**src/rtl/hdlc_tx_sequencer.sv**
```systemverilog
// HDLC transmit frame sequencer: start flag, zero-inserted payload fetched from
// the Tx buffer, stop flag, or an abort pattern; serial line idles at all-ones.
module hdlc_tx_sequencer #(
    parameter int unsigned MAX_BYTES = 126,
    parameter logic [7:0]  FLAG      = 8'h7E
) (
    input  logic       Clk,
    input  logic       Rst,
    input  logic       Tx_Enable,
    input  logic [7:0] Tx_FrameSize,
    input  logic       Tx_AbortFrame,
    input  logic [7:0] Tx_Data,
    output logic       Tx_RdBuff,
    output logic       Tx,
    output logic       Tx_ValidFrame,
    output logic       Tx_AbortedTrans,
    output logic       Tx_Done,
    output logic       Tx_SizeErr
);

    localparam logic [7:0] MAX_SIZE = 8'(MAX_BYTES);

    typedef enum logic [2:0] {
        S_IDLE,
        S_PREFETCH,
        S_START_FLAG,
        S_DATA,
        S_STOP_FLAG,
        S_ABORT
    } state_t;

    state_t     state_q, state_d;
    logic       tx_q, tx_d;
    logic       valid_q, valid_d;
    logic       rd_q, rd_d;
    logic       aborted_q, aborted_d;
    logic       done_q, done_d;
    logic       serr_q, serr_d;
    logic [7:0] size_q, size_d;
    logic [7:0] nread_q, nread_d;
    logic [7:0] shift_q, shift_d;
    logic [2:0] bit_q, bit_d;
    logic [2:0] ones_q, ones_d;
    logic       fin_q, fin_d;

    logic [7:0] cur_byte;
    logic       cur_bit;
    logic [2:0] ones_next;
    logic       size_ok;
    logic       in_frame;

    // A byte read in the previous cycle is consumed straight off Tx_Data so the
    // next bit goes out with no gap; it is captured into shift_q at the same edge.
    assign cur_byte  = rd_q ? Tx_Data : shift_q;
    assign cur_bit   = cur_byte[bit_q];
    assign ones_next = cur_bit ? (ones_q + 3'd1) : 3'd0;
    assign size_ok   = (Tx_FrameSize != 8'd0) && (Tx_FrameSize <= MAX_SIZE);
    assign in_frame  = (state_q == S_PREFETCH) || (state_q == S_START_FLAG) ||
                       (state_q == S_DATA);

    always_comb begin
        // NOTE: every signal gets a default before the case so no path infers a latch.
        state_d   = state_q;
        tx_d      = 1'b1;
        valid_d   = valid_q;
        rd_d      = 1'b0;
        aborted_d = aborted_q;
        done_d    = 1'b0;
        serr_d    = 1'b0;
        size_d    = size_q;
        nread_d   = nread_q;
        shift_d   = cur_byte;
        bit_d     = bit_q;
        ones_d    = ones_q;
        fin_d     = fin_q;

        unique case (state_q)
            S_IDLE: begin
                if (Tx_Enable) begin
                    if (size_ok) begin
                        state_d   = S_PREFETCH;
                        valid_d   = 1'b1;
                        rd_d      = 1'b1;
                        aborted_d = 1'b0;
                        size_d    = Tx_FrameSize;
                        nread_d   = 8'd1;
                    end else begin
                        serr_d = 1'b1;
                    end
                end
            end
            S_PREFETCH: begin
                state_d = S_START_FLAG;
                bit_d   = 3'd0;
            end
            S_START_FLAG: begin
                tx_d  = FLAG[bit_q];
                bit_d = bit_q + 3'd1;
                if (bit_q == 3'd7) begin
                    state_d = S_DATA;
                    ones_d  = 3'd0;
                    fin_d   = 1'b0;
                end
            end
            S_DATA: begin
                if (ones_q == 3'd5) begin
                    // Inserted zero: payload position holds for one bit time.
                    tx_d   = 1'b0;
                    ones_d = 3'd0;
                    if (fin_q) begin
                        state_d = S_STOP_FLAG;
                        valid_d = 1'b0;
                        bit_d   = 3'd0;
                        fin_d   = 1'b0;
                    end
                end else begin
                    tx_d   = cur_bit;
                    ones_d = ones_next;
                    bit_d  = bit_q + 3'd1;
                    if (bit_q == 3'd7) begin
                        if (nread_q != size_q) begin
                            rd_d    = 1'b1;
                            nread_d = nread_q + 8'd1;
                        end else if (ones_next == 3'd5) begin
                            fin_d = 1'b1;
                        end else begin
                            state_d = S_STOP_FLAG;
                            valid_d = 1'b0;
                        end
                    end
                end
            end
            S_STOP_FLAG: begin
                tx_d  = FLAG[bit_q];
                bit_d = bit_q + 3'd1;
                if (bit_q == 3'd7) begin
                    state_d = S_IDLE;
                    done_d  = 1'b1;
                end
            end
            S_ABORT: begin
                bit_d = bit_q + 3'd1;
                if (bit_q == 3'd7) begin
                    state_d = S_IDLE;
                    done_d  = 1'b1;
                end
            end
            default: begin
                state_d = S_IDLE;
                valid_d = 1'b0;
            end
        endcase

        // Abort pattern starts with its zero right away; the seven ones follow.
        if (in_frame && Tx_AbortFrame) begin
            state_d   = S_ABORT;
            tx_d      = 1'b0;
            valid_d   = 1'b0;
            rd_d      = 1'b0;
            nread_d   = nread_q;
            aborted_d = 1'b1;
            bit_d     = 3'd1;
            fin_d     = 1'b0;
        end
    end

    always_ff @(posedge Clk or negedge Rst) begin
        if (!Rst) begin
            state_q   <= S_IDLE;
            tx_q      <= 1'b1;
            valid_q   <= 1'b0;
            rd_q      <= 1'b0;
            aborted_q <= 1'b0;
            done_q    <= 1'b0;
            serr_q    <= 1'b0;
            size_q    <= 8'd0;
            nread_q   <= 8'd0;
            shift_q   <= 8'd0;
            bit_q     <= 3'd0;
            ones_q    <= 3'd0;
            fin_q     <= 1'b0;
        end else begin
            state_q   <= state_d;
            tx_q      <= tx_d;
            valid_q   <= valid_d;
            rd_q      <= rd_d;
            aborted_q <= aborted_d;
            done_q    <= done_d;
            serr_q    <= serr_d;
            size_q    <= size_d;
            nread_q   <= nread_d;
            shift_q   <= shift_d;
            bit_q     <= bit_d;
            ones_q    <= ones_d;
            fin_q     <= fin_d;
        end
    end

    assign Tx              = tx_q;
    assign Tx_ValidFrame   = valid_q;
    assign Tx_RdBuff       = rd_q;
    assign Tx_AbortedTrans = aborted_q;
    assign Tx_Done         = done_q;
    assign Tx_SizeErr      = serr_q;

endmodule

```
**config.mk**
```make
export PLATFORM = ihp-sg13g2
export DESIGN_NAME = hdlc_tx_sequencer
export DESIGN_NICKNAME = d
export VERILOG_FILES = /design/src/rtl/hdlc_tx_sequencer.sv
export SDC_FILE = /design/constraint.sdc
export NUM_CORES = 1
export LEC_CHECK = 0
export BUFFER_PORTS_ARGS = -buffer_cell sg13g2_buf_2
export CELL_PAD_IN_SITES_DETAIL_PLACEMENT = 2
export CELL_PAD_IN_SITES_GLOBAL_PLACEMENT = 2
export CORE_ASPECT_RATIO = 1.25
export CORE_MARGIN = 20
export CORE_UTILIZATION = 45
export CTS_BUF_LIST = sg13g2_buf_4
export CTS_CLUSTER_DIAMETER = 120
export DETAILED_ROUTE_END_ITERATION = 8
export MAX_ROUTING_LAYER = Metal4
export PLACE_DENSITY_LB_ADDON = 0.12
export SYNTH_ARGS = -nofsm -noshare
export SYNTH_HDL_FRONTEND = slang
export SYNTH_SLANG_ARGS = --single-unit
```
**constraint.sdc**
```tcl
create_clock -name Clk -period 3.25 [get_ports Clk]
set_input_delay 0.325 -clock Clk [delete_from_list [all_inputs] [get_ports Clk]]
set_output_delay 0.325 -clock Clk [all_outputs]
set_load 0.01 [all_outputs]
```
### Word level (Yosys, flattened, before mapping)

Memories as Yosys holds them, arrays and structs flattened.
Cells that the tools add are included.

| storage, ports and cells | value |
|---|---|
| register bits | 40 |
| input bits | 20 |
| memory bits (read-only) | 8 |
| logic and storage cells | 133 |
| memories | 1 |

Memories:

| name | words | bits a word | read ports | clocked after memory_dff | write ports | line | source |
|---|---|---|---|---|---|---|---|
| (no name shown) | 8 | 1 | 1 | 0 | 0 | 134 | `tx_d = FLAG[bit_q];` |

| operators by class | value |
|---|---|
| $add $sub $neg | 3 |
| bitwise logic cells | 1 |
| equal/unequal tests | 25 |
| reduce and logical (&&, ||, !) cells | 25 |
| order comparisons | 2 |
| multiplexer cells | 63 |

Operators with widths:

| kind | count |
|---|---|
| 2-to-1 mux 8 bit | 6 |
| 2-to-1 mux 3 bit | 15 |
| 2-to-1 mux 1 bit | 33 |
| case mux 8 bit (2 select lines) | 1 |
| == test 3 bit, second input constant | 5 |
| case mux 3 bit (5 select lines) | 1 |
| AND reduction 7 bit | 2 |
| inequality test 4 x 3 -> 1 bit, second input constant | 3 |
| nonzero test 2 bit | 5 |
| case mux 3 bit (3 select lines) | 1 |
| adder 8 x 1 -> 8 bit, second input constant | 1 |
| less-or-equal comparator 8 x 7 -> 1 bit, second input constant | 1 |
| inequality test 2 x 1 -> 1 bit, second input constant | 4 |
| inequality test 4 x 1 -> 1 bit, second input constant | 2 |
| inequality test 8 bit | 1 |
| AND reduction 8 bit | 1 |
| nonzero test 8 bit | 1 |
| adder 3 x 1 -> 3 bit, second input constant | 2 |
| == test 3 x 2 -> 1 bit, second input constant | 2 |
| inequality test 2 bit, second input constant | 3 |
| inequality test 3 x 1 -> 1 bit, second input constant | 2 |
| inequality test 3 bit, second input constant | 2 |
| case mux 1 bit (2 select lines) | 3 |
| case mux 3 bit (2 select lines) | 1 |
| 16 further kinds | 21 |

### Logic depth before layout (Yosys ltp)

Gate-level depths: netlist of the first run.

| logic depth | value |
|---|---|
| depth after elaboration | 11 |
| depth in mapped cells | 8 |
| mapped depth without buffers | 6 |

### Worst setup path before layout of the first run

No wires, ideal clock.

| path | value |
|---|---|
| path kind | input -> register |
| start | in Tx_FrameSize[1] |
| end | reg nread_q[3] |
| slack | 1.892 ns |
| stages | 7 |
| buffers on the path | 1 |
| data required time | 3.132 ns |
| data arrival time | 1.240 ns |
| path through | and3_1 > a221oi_1 > nand2b_2 > a22oi_1 > buf_2 > nand4_1 > mux2_1 |

| on the way | value |
|---|---|
| word-level cells in the longest chain between the ends | 4 |

Ends and longest elaborated chain:

| item | line | source |
|---|---|---|
| start: declaration | 10 | `input logic [7:0] Tx_FrameSize,` |
| less-or-equal comparator 8 x 7 -> 1 bit or nonzero test 8 bit (tied branches) | 57 | `assign size_ok = (Tx_FrameSize != 8'd0) && (Tx_FrameSize <= MAX_SIZE);` |
| logical AND 1 bit * | 57 |  |
| inequality test 2 bit (no line) * | - |  |
| AND reduction 7 bit (no line) * | - |  |
| end signal: assignment | 191 | `nread_q <= nread_d;` |
| end: declaration | 40 | `logic [7:0] nread_q, nread_d;` |

Mark *: on every way between the ends. The rest lies on a longest branch, timed or not.
A chain may end at the register's enable or synchronous reset.

### Worst setup path after layout of the first run

| path | value |
|---|---|
| start | reg state_q[1] |
| end | reg nread_q[6] |

| on the way | value |
|---|---|
| word-level cells in the longest chain between the ends | 6 |

Ends and longest elaborated chain:

| item | line | source |
|---|---|---|
| start: declaration | 32 | `state_t state_q, state_d;` |
| start signal: assignment | 183 | `state_q <= state_d;` |
| == test 3 x 1 -> 1 bit or == test 3 x 2 -> 1 bit (tied branches) | 58 | `assign in_frame = (state_q == S_PREFETCH) \|\| (state_q == S_START_FLAG) \|\|` |
| logical OR 1 bit (2 in series) | 58 |  |
| logical AND 1 bit | 155 | `if (in_frame && Tx_AbortFrame) begin` |
| NOT 1 bit (no line) | - |  |
| AND reduction 7 bit (no line) | - |  |

Parallel ways exist; a longest one is shown, timed or not.

==> flow_summary_export.csv, run 1 <==
group,metric,value,unit
clock_tree,cts_setup_buffers,0,
sta,drv_slew,0,
logic_synthesis,ys_seq_area_share,50.12,%
detailed_routing,finalWirelength,7.838,mm
clock_tree,cts_buffers,9,
setup_path,rr_endpoint,"nread_q[6]",
setup_path,end_kind,"flip-flop",
power,pwr-share-comb,31.2,%
sta,tns,0,ps
logic_synthesis,synthCells,207,
logic_synthesis,synth_nets,227,
run,cap_viol_max_count,0,
logic_synthesis,synth_seq_cells,40,
cells_and_area,nNetsFinal,269,
sta,min_period,1657,ps
logic_synthesis,synthTopCellsByCount,"40 x dfrbpq_1, 23 x mux2_1, 15 x nor2_1",
logic_synthesis,muxShareOfSynthArea,15.55,%
clock_tree,cts-resized-gates,0,
clock_tree,clock_sinks,40,
clock_tree,clk_latency,230,ps
clock_tree,hold_buffers,0,
clock_tree,cts_tree,"built",
setup_path,rr_startpoint,"state_q[1]",
floorplan,die_h,144.2,um
detailed_routing,post_drt_wl_per_cell,31.73,um
clock_tree,h-tree-depth,3,
cells_and_area,diodes,0,
detailed_routing,viasPerCell,6.964,
detailed_routing,drtIter0Drc,144,
sta,min_period_over_period,50.97,%
cells_and_area,layout-drive-gt1-share,14.98,%
logic_synthesis,synth_area_leaders,"dfrbpq_1 50%, mux2_1 11%, mux4_1 4.9%, xnor2_1 3.3%, o21ai_1 3.0%",
logic_synthesis,synth_compound_area_share,9.047,%
setup_path,crit_path_start_kind,"flip-flop",
grt,track_usage,8.797,%
grt,antenna_found_initial,0,
cells_and_area,syn_to_final_growth,9.837,%
power,clockPowerShare,11.6,%
detailed_routing,postRouteAntennaNets,0,
place,dp_hpwl,6.310,mm
detailed_routing,vias,1720,
cells_and_area,final_cell_area,4295,um2
logic_synthesis,synth_top_flop_cell,"dfrbpq_1",
grt,grt_overflow,0,
setup_path,r2r_slack,1590,ps
sta,hold_viol,0,
power,peakVddDrop,2682,uV
grt,grt_pass1_vias,1863,
detailed_routing,dr.pass1.iters,4,
setup_path,worstPathMaxFanout,6,
logic_synthesis,yosysMostFrequentCell,"dfrbpq_1",
floorplan,die_x,123.4,um
floorplan,nWellTaps,0,
floorplan,rows,26,
sta,whs,264.4,ps
place,gp_congestion,0.6691,
sta,skew,5.797,ps
power,p_sw_share,26.26,%
place,postPlaceCellArea,4164,um2
grt,grt_max_degree,9,
sta,worst_slew_margin_rel,86.97,%
clock_tree,root_buffer,"buf_4",
logic_synthesis,yosys_warnings,1,
setup_path,critical_path_required,3360,ps
sta,setup_viol,0,
cells_and_area,final_util,52.62,%
grt,grt_pass1_wl,12.54,mm
power,leakagePower,257.1,nW
logic_synthesis,synth_xor_area_share,3.341,%
power,powerDensity,417.4,nW/um2
floorplan,die-area,17790,um2
floorplan,start_util,47.91,%
setup_path,worstPathArrival,1770,ps
logic_synthesis,yosysTopAreaCell,"dfrbpq_1",
logic_synthesis,synth_comb_area_leader,"simple AND/OR/NAND/NOR gates",
sta,max_freq,603.7,MHz
setup_path,worstRegToRegCells,7,
status,status,"completed",
power,p_int,1.322,mW
sta,worst_pin_slew,326.7,ps
logic_synthesis,synth-simple-area-share,18.47,%
logic_synthesis,synth_top_area_share,50.12,%
logic_synthesis,synth.cell_area,3910,um2
logic_synthesis,ys_types,29,
power,totalPowerFinal,1.793,mW
power,p_seq_share,57.2,%
place,portBuffers,25,
clock_tree,clockBufferDepth,2,
clock_tree,clk_pin_slew,40,ps
floorplan,coreArea,8161,um2
detailed_routing,drc_errors,0,
floorplan,pin_count,26,
setup_path,path_class,"flip-flop to flip-flop",
power,net-switching-power,0.4707,mW
sta,drv_fanout,0,
min_path,min_path_type,"input port to asynchronous set/reset pin",
logic_synthesis,syn_area_per_cell,18.89,um2
sta,rsz0062_at_grt,"no",
sequential cells by signal (all words and copies together) (netlist names):
signal	flops
nread_q	8
shift_q	8
size_q	8
bit_q	3
ones_q	3
state_q	3
Tx	1
Tx_AbortedTrans	1
Tx_Done	1
Tx_RdBuff	1
Tx_SizeErr	1
Tx_ValidFrame	1
fin_q	1
final cells by class:
type | count | area, um2
clock buffer | 9 | 130.6
fill | 503 | 3866
inverter | 10 | 54.43
multi-input combinational | 148 | 1814
sequential | 40 | 1960
timing repair buffer | 40 | 335.7
through the flow:
| stage | std cells | worst slack (ps) |
|---|---|---|
| detailed placement | 238 | 1438 |
| finish | 247 | 1593 |
| global placement | 238 | 1556 |
| global route | 247 | 1444 |
| floorplan | 207 | 1892 |
| CTS | 247 | 1586 |
worst max-delay path: stages (launching register included):
cell and delay, ps:
dfrbpq_1 260, nor2b_2 180, and2_1 200, nand3_1 210
a22oi_1 200, buf_1 170, nand4_1 160, mux2_1 160
logic make-up (layout without fill, tap and decap cells):
kind of cell | count (synthesis) | in the layout
AOI/OAI and AO/OA | 34 | 34
muxes | 28 | 28
xor gates and xnor gates | 9 | 9
buffers and inverters | 19 | 59
DFF | 40 | 40
and+or+nand+nor | 77 | 77
worst max path at each step:
stage | from | endpoint | slack (ps)
final | state_q[1] | nread_q[6] | 1590
after global placement | Tx_FrameSize[1] | nread_q[3] | 1560
after detailed placement | Tx_FrameSize[5] | nread_q[6] | 1440
after floorplan | Tx_FrameSize[1] | nread_q[3] | 1890
after CTS | state_q[1] | nread_q[6] | 1590
after global routing | state_q[1] | nread_q[6] | 1440
layer usage:
| layer | track usage (%) | vias up | routed length [um] |
|---|---|---|---|
| Metal1 | - | 863 | - |
| Metal2 | 17.61 | 832 | 4598 |
| Metal3 | 8.787 | 25 | 3114 |
| Metal4 | 0 | 0 | 124 |
| Metal5 | - | - | 0 |
layout by cell type, fill, tap and decap left out:
| cell type | Yosys | routed |
|---|---|---|
| a22oi_1 | 2 | 2 |
| nand4_1 | 5 | 5 |
| a21o_1 | 7 | 7 |
| and3_1 | 2 | 2 |
| nor2_1 | 15 | 15 |
| o21ai_1 | 13 | 13 |
| nor3_2 | 1 | 1 |
| a221oi_1 | 3 | 3 |
| dfrbpq_1 | 40 | 40 |
| buf_2 | 5 | 25 |
| and2_1 | 7 | 7 |
| or3_1 | 1 | 1 |
| mux4_1 | 5 | 5 |
| nand2b_1 | 5 | 5 |
| buf_1 | 3 | 15 |
| nor3_1 | 3 | 3 |
| xnor2_1 | 9 | 9 |
| nor2b_2 | 1 | 1 |
| buf_4 | 1 | 9 |
| nor2b_1 | 3 | 3 |
| nand3b_1 | 4 | 4 |
| nand2b_2 | 1 | 1 |
| mux2_1 | 23 | 23 |
| nand3_1 | 9 | 9 |
| nor4_1 | 4 | 4 |
| a21oi_1 | 9 | 9 |
| and4_1 | 3 | 3 |
| inv_1 | 10 | 10 |
| nand2_1 | 13 | 13 |
power groups by stage:
stage | Combinational (mW) | Sequential (mW) | Clock (mW)
floorplan | 0.441 | 0.994 | 0
global placement | 0.531 | 1.03 | 0
detailed placement | 0.555 | 1.04 | 0
CTS | 0.559 | 1.03 | 0.211
global route | 0.610 | 1.05 | 0.230
finish | 0.559 | 1.02 | 0.208
(Power assumes the default switching activity.)
==> run 2, diff against run 1 <==
--- a/config.mk
+++ b/config.mk
@@ -5,12 +5,13 @@
 export SDC_FILE = /design/constraint.sdc
 export NUM_CORES = 1
 export LEC_CHECK = 0
+export ABC_AREA = 1
 export BUFFER_PORTS_ARGS = -buffer_cell sg13g2_buf_2
 export CELL_PAD_IN_SITES_DETAIL_PLACEMENT = 2
 export CELL_PAD_IN_SITES_GLOBAL_PLACEMENT = 2
 export CORE_ASPECT_RATIO = 1.25
 export CORE_MARGIN = 20
-export CORE_UTILIZATION = 45
+export CORE_UTILIZATION = 34
 export CTS_BUF_LIST = sg13g2_buf_4
 export CTS_CLUSTER_DIAMETER = 120
 export DETAILED_ROUTE_END_ITERATION = 8
==> constraint.sdc (replaced) <==
create_clock -name Clk -period 1.4 [get_ports Clk]
set_input_delay 0.14 -clock Clk [delete_from_list [all_inputs] [get_ports Clk]]
set_output_delay 0.14 -clock Clk [all_outputs]
set_load 0.01 [all_outputs]
==> run 2 against run 1 <==
  * Core utilization fell by 12 points
  * Synthesized cell count rose by 33%
  * Critical path depth did not move
  * Sequential share of layout area fell by 2.0 points
  * Cell count rose by 36%
  * Maximum frequency rose by 34%
  * Largest power group unchanged
==> flow_summary_export.csv, run 2 <==
group,metric,value,unit
detailed_routing,dr.pass1.iters,4,
clock_tree,clockBufferDepth,2,
detailed_routing,viasPerCell,5.601,
sta,max_freq,809.7,MHz
sta,skew,5.790,ps
clock_tree,clock_sinks,40,
detailed_routing,vias,1882,
status,status,"completed",
logic_synthesis,synth-simple-area-share,27.54,%
floorplan,start_util,34.97,%
logic_synthesis,muxShareOfSynthArea,0.9272,%
cells_and_area,syn_to_final_growth,14.88,%
grt,grt_pass1_wl,13.19,mm
logic_synthesis,synth_seq_cells,40,
cells_and_area,nNetsFinal,358,
setup_path,r2r_slack,160,ps
logic_synthesis,syn_area_per_cell,14.18,um2
clock_tree,root_buffer,"buf_4",
logic_synthesis,synthCells,276,
setup_path,worstPathMaxFanout,7,
place,portBuffers,25,
sta,worst_pin_slew,243.5,ps
sta,drv_fanout,0,
min_path,min_path_type,"input port to flip-flop",
floorplan,coreArea,11190,um2
setup_path,end_kind,"flip-flop",
setup_path,worstRegToRegCells,7,
detailed_routing,post_drt_wl_per_cell,24.53,um
logic_synthesis,synth_nets,296,
logic_synthesis,ys_types,24,
clock_tree,clk_latency,240,ps
power,leakagePower,420.2,nW
logic_synthesis,synth_top_flop_cell,"dfrbpq_1",
cells_and_area,stdcell_count,336,
detailed_routing,finalWirelength,8.241,mm
cells_and_area,final_cell_mix,"66 x nand2_1, 38 x dfrbpq_1, 37 x inv_1",
clock_tree,clk_pin_slew,40,ps
power,peakVddDrop,5097,uV
cells_and_area,fillers,812,
setup_path,critical_path.most_common_cell,"buf_1",
sta,min_period_over_period,88.22,%
setup_path,rr_endpoint,"size_q[3]",
cells_and_area,final_util,40.17,%
power,powerDensity,913.6,nW/um2
detailed_routing,drc_errors,0,
floorplan,pin_count,26,
cells_and_area,diodes,0,
cells_and_area,layout-drive-gt1-share,16.96,%
setup_path,worstPathArrival,1350,ps
floorplan,die_h,160.0,um
cells_and_area,final_common_cell,"nand2_1",
setup_path,cp_cell_sequence,"nor2_2 > inv_1 > nor2_1 > nand4_1 > buf_1 > buf_1 > mux2_1",
clock_tree,cts_tree,"built",
detailed_routing,postRouteAntennaNets,0,
floorplan,rows,31,
sta,rsz0062_at_grt,"no",
logic_synthesis,ys_seq_area_share,50.07,%
detailed_routing,drtIter0Drc,60,
grt,grt_max_degree,9,
grt,track_usage,7.617,%
grt,grt_pass1_vias,2101,
sta,min_period,1235,ps
grt,antenna_found_initial,0,
sta,setup_viol,0,
logic_synthesis,synth_xor_area_share,4.080,%
logic_synthesis,yosysMostFrequentCell,"nand2_1",
grt,grt_overflow,0,
run,cap_viol_max_count,0,
min_path,min_from,"Tx_Enable",
place,postPlaceCellArea,4280,um2
setup_path,slowest_stage,"dfrbpq_1",
clock_tree,h-tree-depth,3,
logic_synthesis,synth_area_leaders,"dfrbpq_1 50%, nand2_1 13%, nor2_1 6.7%, inv_1 5.3%, o21ai_1 5.1%",
logic_synthesis,synth.cell_area,3914,um2
setup_path,rr_startpoint,"state_q[1]",
cells_and_area,final_cell_area,4496,um2
setup_path,path_class,"flip-flop to flip-flop",
clock_tree,cts_buffers,9,
place,gp_congestion,0.6077,
place,dp_cells,320,
floorplan,die-area,21750,um2
setup_path,crit_path_start_kind,"flip-flop",
logic_synthesis,synth_top_area_share,50.07,%
floorplan,die_x,136.0,um
sta,hold_viol,0,
setup_path,critical_path_required,1520,ps
setup_path,worst-path-buf-inv,3,
sta,tns,0,ps
logic_synthesis,yosysTopAreaCell,"dfrbpq_1",
logic_synthesis,yosys_warnings,1,
setup_path,max_stage_delay,220,ps
setup_path,cp.depth,7,
logic_synthesis,synthTopCellsByCount,"68 x nand2_1, 40 x dfrbpq_1, 38 x inv_1",
min_path,min_to,"Tx_SizeErr",
place,dp_hpwl,6.510,mm
sta,drv_slew,0,
sta,worst_slew_margin_rel,90.29,%
setup_path,critical-path-top-delay-family,"simple AND/OR/NAND/NOR gates",
floorplan,nWellTaps,0,
logic_synthesis,synth_compound_area_share,10.57,%
cells_and_area,reg_top3,"nread_q: 8 flops, shift_q: 8 flops, size_q: 8 flops",
logic_synthesis,synth_comb_area_leader,"simple AND/OR/NAND/NOR gates",
min_path,hold_depth,3,
## run 2: stage by stage
stage	hold slack (ps)	setup slack, ps	power (mW)
6_report	73.22	164.9	4.107
4_1_cts	65.41	36.62	4.109
5_1_grt	60.20	8.045	4.406
2_1_floorplan	225.6	308.9	3.186
3_5_place_dp	290.8	56.16	3.601
3_3_place_gp	276.9	60.70	3.576
## run 2: report_power, final
group          internal [mW]  switching, mW
combinational          0.500          0.753
sequential              2.15          0.206
clock                  0.235          0.261
## run 2: how the worst max path moves through the flow
| stage | startpoint | to |
|---|---|---|
| floorplan | nread_q[0] | nread_q[7] |
| global placement | state_q[0] | nread_q[1] |
| detailed placement | state_q[0] | nread_q[1] |
| CTS | nread_q[0] | nread_q[7] |
| global route | state_q[1] | state_q[0] |
| finish | state_q[1] | size_q[3] |
## run 2: area by class of cell
type	instances	area, um2	area share (%)
clock buffers	9	130.6	2.906
inverters	39	215.9	4.802
multi-input cells	193	1707	37.97
flip-flops and latches	40	1963	43.66
repair buffers	55	479.0	10.65
## run 2: worst reg2reg max path: stages (launching register included)
cell	delay [ps]
dfrbpq_1	220
nor2_2	90
inv_1	40
nor2_1	110
nand4_1	190
buf_1	150
buf_1	160
mux2_1	170
## run 2: cell families (layout without fill, tap and decap cells)
group           Yosys count  in the layout
simple gates            136            136
flops                    40             40
mux                       2              2
compound gates           44             44
buf+inv                  43            103
xor+xnor                 11             11
## run 2: per-layer routing
layer / track usage, % / wire length, um
Metal5: - / 0
Metal4: 0 / 24
Metal3: 7.484 / 3089
Metal2: 15.40 / 5126
## run 2: what timing repair did
action	CTS	global route
endpoints found under the setup margin	0	11
resized for setup	0	9
setup buffers	0	7
hold buffers	0	0
==> run 3, diff against run 2 <==
--- a/config.mk
+++ b/config.mk
@@ -6,15 +6,15 @@
 export NUM_CORES = 1
 export LEC_CHECK = 0
 export ABC_AREA = 1
-export BUFFER_PORTS_ARGS = -buffer_cell sg13g2_buf_2
 export CELL_PAD_IN_SITES_DETAIL_PLACEMENT = 2
 export CELL_PAD_IN_SITES_GLOBAL_PLACEMENT = 2
 export CORE_ASPECT_RATIO = 1.25
 export CORE_MARGIN = 20
-export CORE_UTILIZATION = 34
+export CORE_UTILIZATION = 37
 export CTS_BUF_LIST = sg13g2_buf_4
 export CTS_CLUSTER_DIAMETER = 120
 export DETAILED_ROUTE_END_ITERATION = 8
+export DONT_BUFFER_PORTS = 1
 export MAX_ROUTING_LAYER = Metal4
 export PLACE_DENSITY_LB_ADDON = 0.12
 export SYNTH_ARGS = -nofsm -noshare
==> run 3 against run 2 <==
  * Critical endpoint is now state_q[0]
  * Non-clock buffer count decreased by 31
  * Total power fell by 2.1%
  * Flip-flop and latch count is the same
==> flow_summary_export.csv, run 3 (same netlist as run 2, synthesis figures left out) <==
group,metric,value,unit
detailed_routing,drc_errors,0,
setup_path,rr_startpoint,"state_q[2]",
floorplan,die_h,155.0,um
sta,fin_ws,161.2,ps
sta,rsz0062_at_grt,"no",
clock_tree,root_buffer,"buf_4",
sta,drv_slew,0,
cells_and_area,diodes,0,
detailed_routing,vias,1774,
detailed_routing,viasPerCell,5.816,
setup_path,end_kind,"flip-flop",
cells_and_area,reg_top3,"nread_q: 8 flops, shift_q: 8 flops, size_q: 8 flops",
setup_path,cp_cell_sequence,"nor3_2 > nor2_2 > inv_1 > nor2_1 > nor2_2 > nand3_1 > nand2_1 > nand2_1",
clock_tree,clk_pin_slew,50,ps
detailed_routing,dr.pass1.iters,4,
place,post-place-ws,47.19,ps
grt,gr-usage-metal3,7.579,%
cells_and_area,layout-drive-gt1-share,8.525,%
clock_tree,clk_latency,230,ps
place,dp_hpwl,6.024,mm
floorplan,die_x,132.0,um
cells_and_area,final_cell_mix,"68 x nand2_1, 39 x dfrbpq_1, 37 x inv_1",
grt,grt_max_degree,41,
cells_and_area,syn_to_final_growth,7.557,%
detailed_routing,finalWirelength,7.726,mm
grt,grt_pass1_vias,1933,
grt,busiest_layer,"Metal2",
detailed_routing,drtIter0Drc,81,
status,status,"completed",
floorplan,nWellTaps,0,
sta,drv_fanout,0,
clock_tree,cts_tree,"built",
floorplan,start_util,38.94,%
clock_tree,h-tree-depth,3,
sta,setup_viol,0,
power,peakVddDrop,6634,uV
cells_and_area,fillers,708,
min_path,min_path_type,"input port to asynchronous set/reset pin",
cells_and_area,final_common_cell,"nand2_1",
setup_path,crit_path_start_kind,"flip-flop",
sta,hold_viol,0,
sta,skew,6.356,ps
sta,max_freq,807.2,MHz
floorplan,die-area,20460,um2
clock_tree,cts_buffers,9,
grt,antenna_found_initial,0,
sta,tns,0,ps
setup_path,worstPathMaxFanout,8,
power,powerDensity,955.3,nW/um2
run,cap_viol_max_count,0,
detailed_routing,postRouteAntennaNets,0,
sta,min_period,1239,ps
grt,grt_overflow,0,
setup_path,r2r_slack,160,ps
floorplan,coreArea,10050,um2
detailed_routing,post_drt_wl_per_cell,25.33,um
grt,grt_use_metal2,15.61,%
setup_path,setup.worst_path.start,"state_q[2]",
floorplan,rows,29,
setup_path,worstPathArrival,1350,ps
grt,track_usage,7.716,%
clock_tree,clockBufferDepth,2,
setup_path,max_stage_delay,260,ps
place,gp_congestion,0.6056,
setup_path,slowest_stage,"dfrbpq_1",
setup_path,path_class,"flip-flop to flip-flop",
clock_tree,clock_sinks,40,
grt,metal4_usage,0,%
sta,worst_pin_slew,200.0,ps
setup_path,critical_path_required,1510,ps
grt,grt_pass1_wl,12.34,mm
floorplan,pin_count,26,
sta,whs,10.73,ps
sta,worst_slew_margin_rel,92.02,%
sta,min_period_over_period,88.49,%
power,leakagePower,367.1,nW
cells_and_area,nNetsFinal,327,
place,portBuffers,0,
## run 3: cell count changes in the layout (fill, tap and decap cells not counted), sizes merged
| cell | before | now |
|---|---|---|
| dlygate4sd3 | 0 | 2 |
| buf | 64 | 31 |
## run 3: stage by stage
step / power, mW / utilization, % / area [um2] / instances
3_3_place_gp: 3.503 / 39.88 / 4008 / 292
6_report: 4.021 / 41.88 / 4209 / 305
5_1_grt: 4.310 / 41.88 / 4209 / 305
3_5_place_dp: 3.537 / 39.88 / 4008 / 292
4_1_cts: 4.048 / 41.34 / 4155 / 302
2_1_floorplan: 3.186 / - / 3914 / 276
## run 3: final timing paths
kind	cells after the start	to
worst max-delay path	8	state_q[0]
worst min-delay path	0	ones_q[0]
worst max register to register	8	state_q[0]
worst min register to register	1	size_q[7]
max in group asynchronous	1	nread_q[1]
min in group Clk	2	shift_q[0]
## run 3: power breakdown
group / internal [mW] / total [mW] / switching [mW]
combinational: 0.455 / 1.17 / 0.710
clock: 0.236 / 0.498 / 0.262
sequential: 2.15 / 2.36 / 0.208
## run 3: worst max-delay path: cells and delay by family (launching register included)
kind                   cells  cell delay (ps)
buffers and inverters      1               60
flip-flops                 1              260
AND/OR/NAND/NOR            7              790
## run 3: timing repair
item | CTS | global route
endpoints found under the hold margin | 1 | 2
setup buffers | 0 | 3
gates resized for setup | 0 | 6
hold buffers | 1 | 1
setup endpoints to repair | 0 | 5
## run 3: layout make-up
class                      count  area (um2)  share of cell area [%]
clock buffer                   9       130.6                   3.103
timing repair buffer          24       210.5                   5.000
sequential                    40        1961                   46.59
inverter                      39       215.9                   5.129
multi-input combinational    193        1691                   40.17
## run 3: routing by layer
metal | vias to the layer above | wire length (um) | share of wire, %
Metal1 | 963 | - | -
Metal2 | 791 | 4661 | 60
Metal3 | 20 | 2941 | 38
Metal4 | 0 | 123 | 1.6
Metal5 | - | 0 | 0
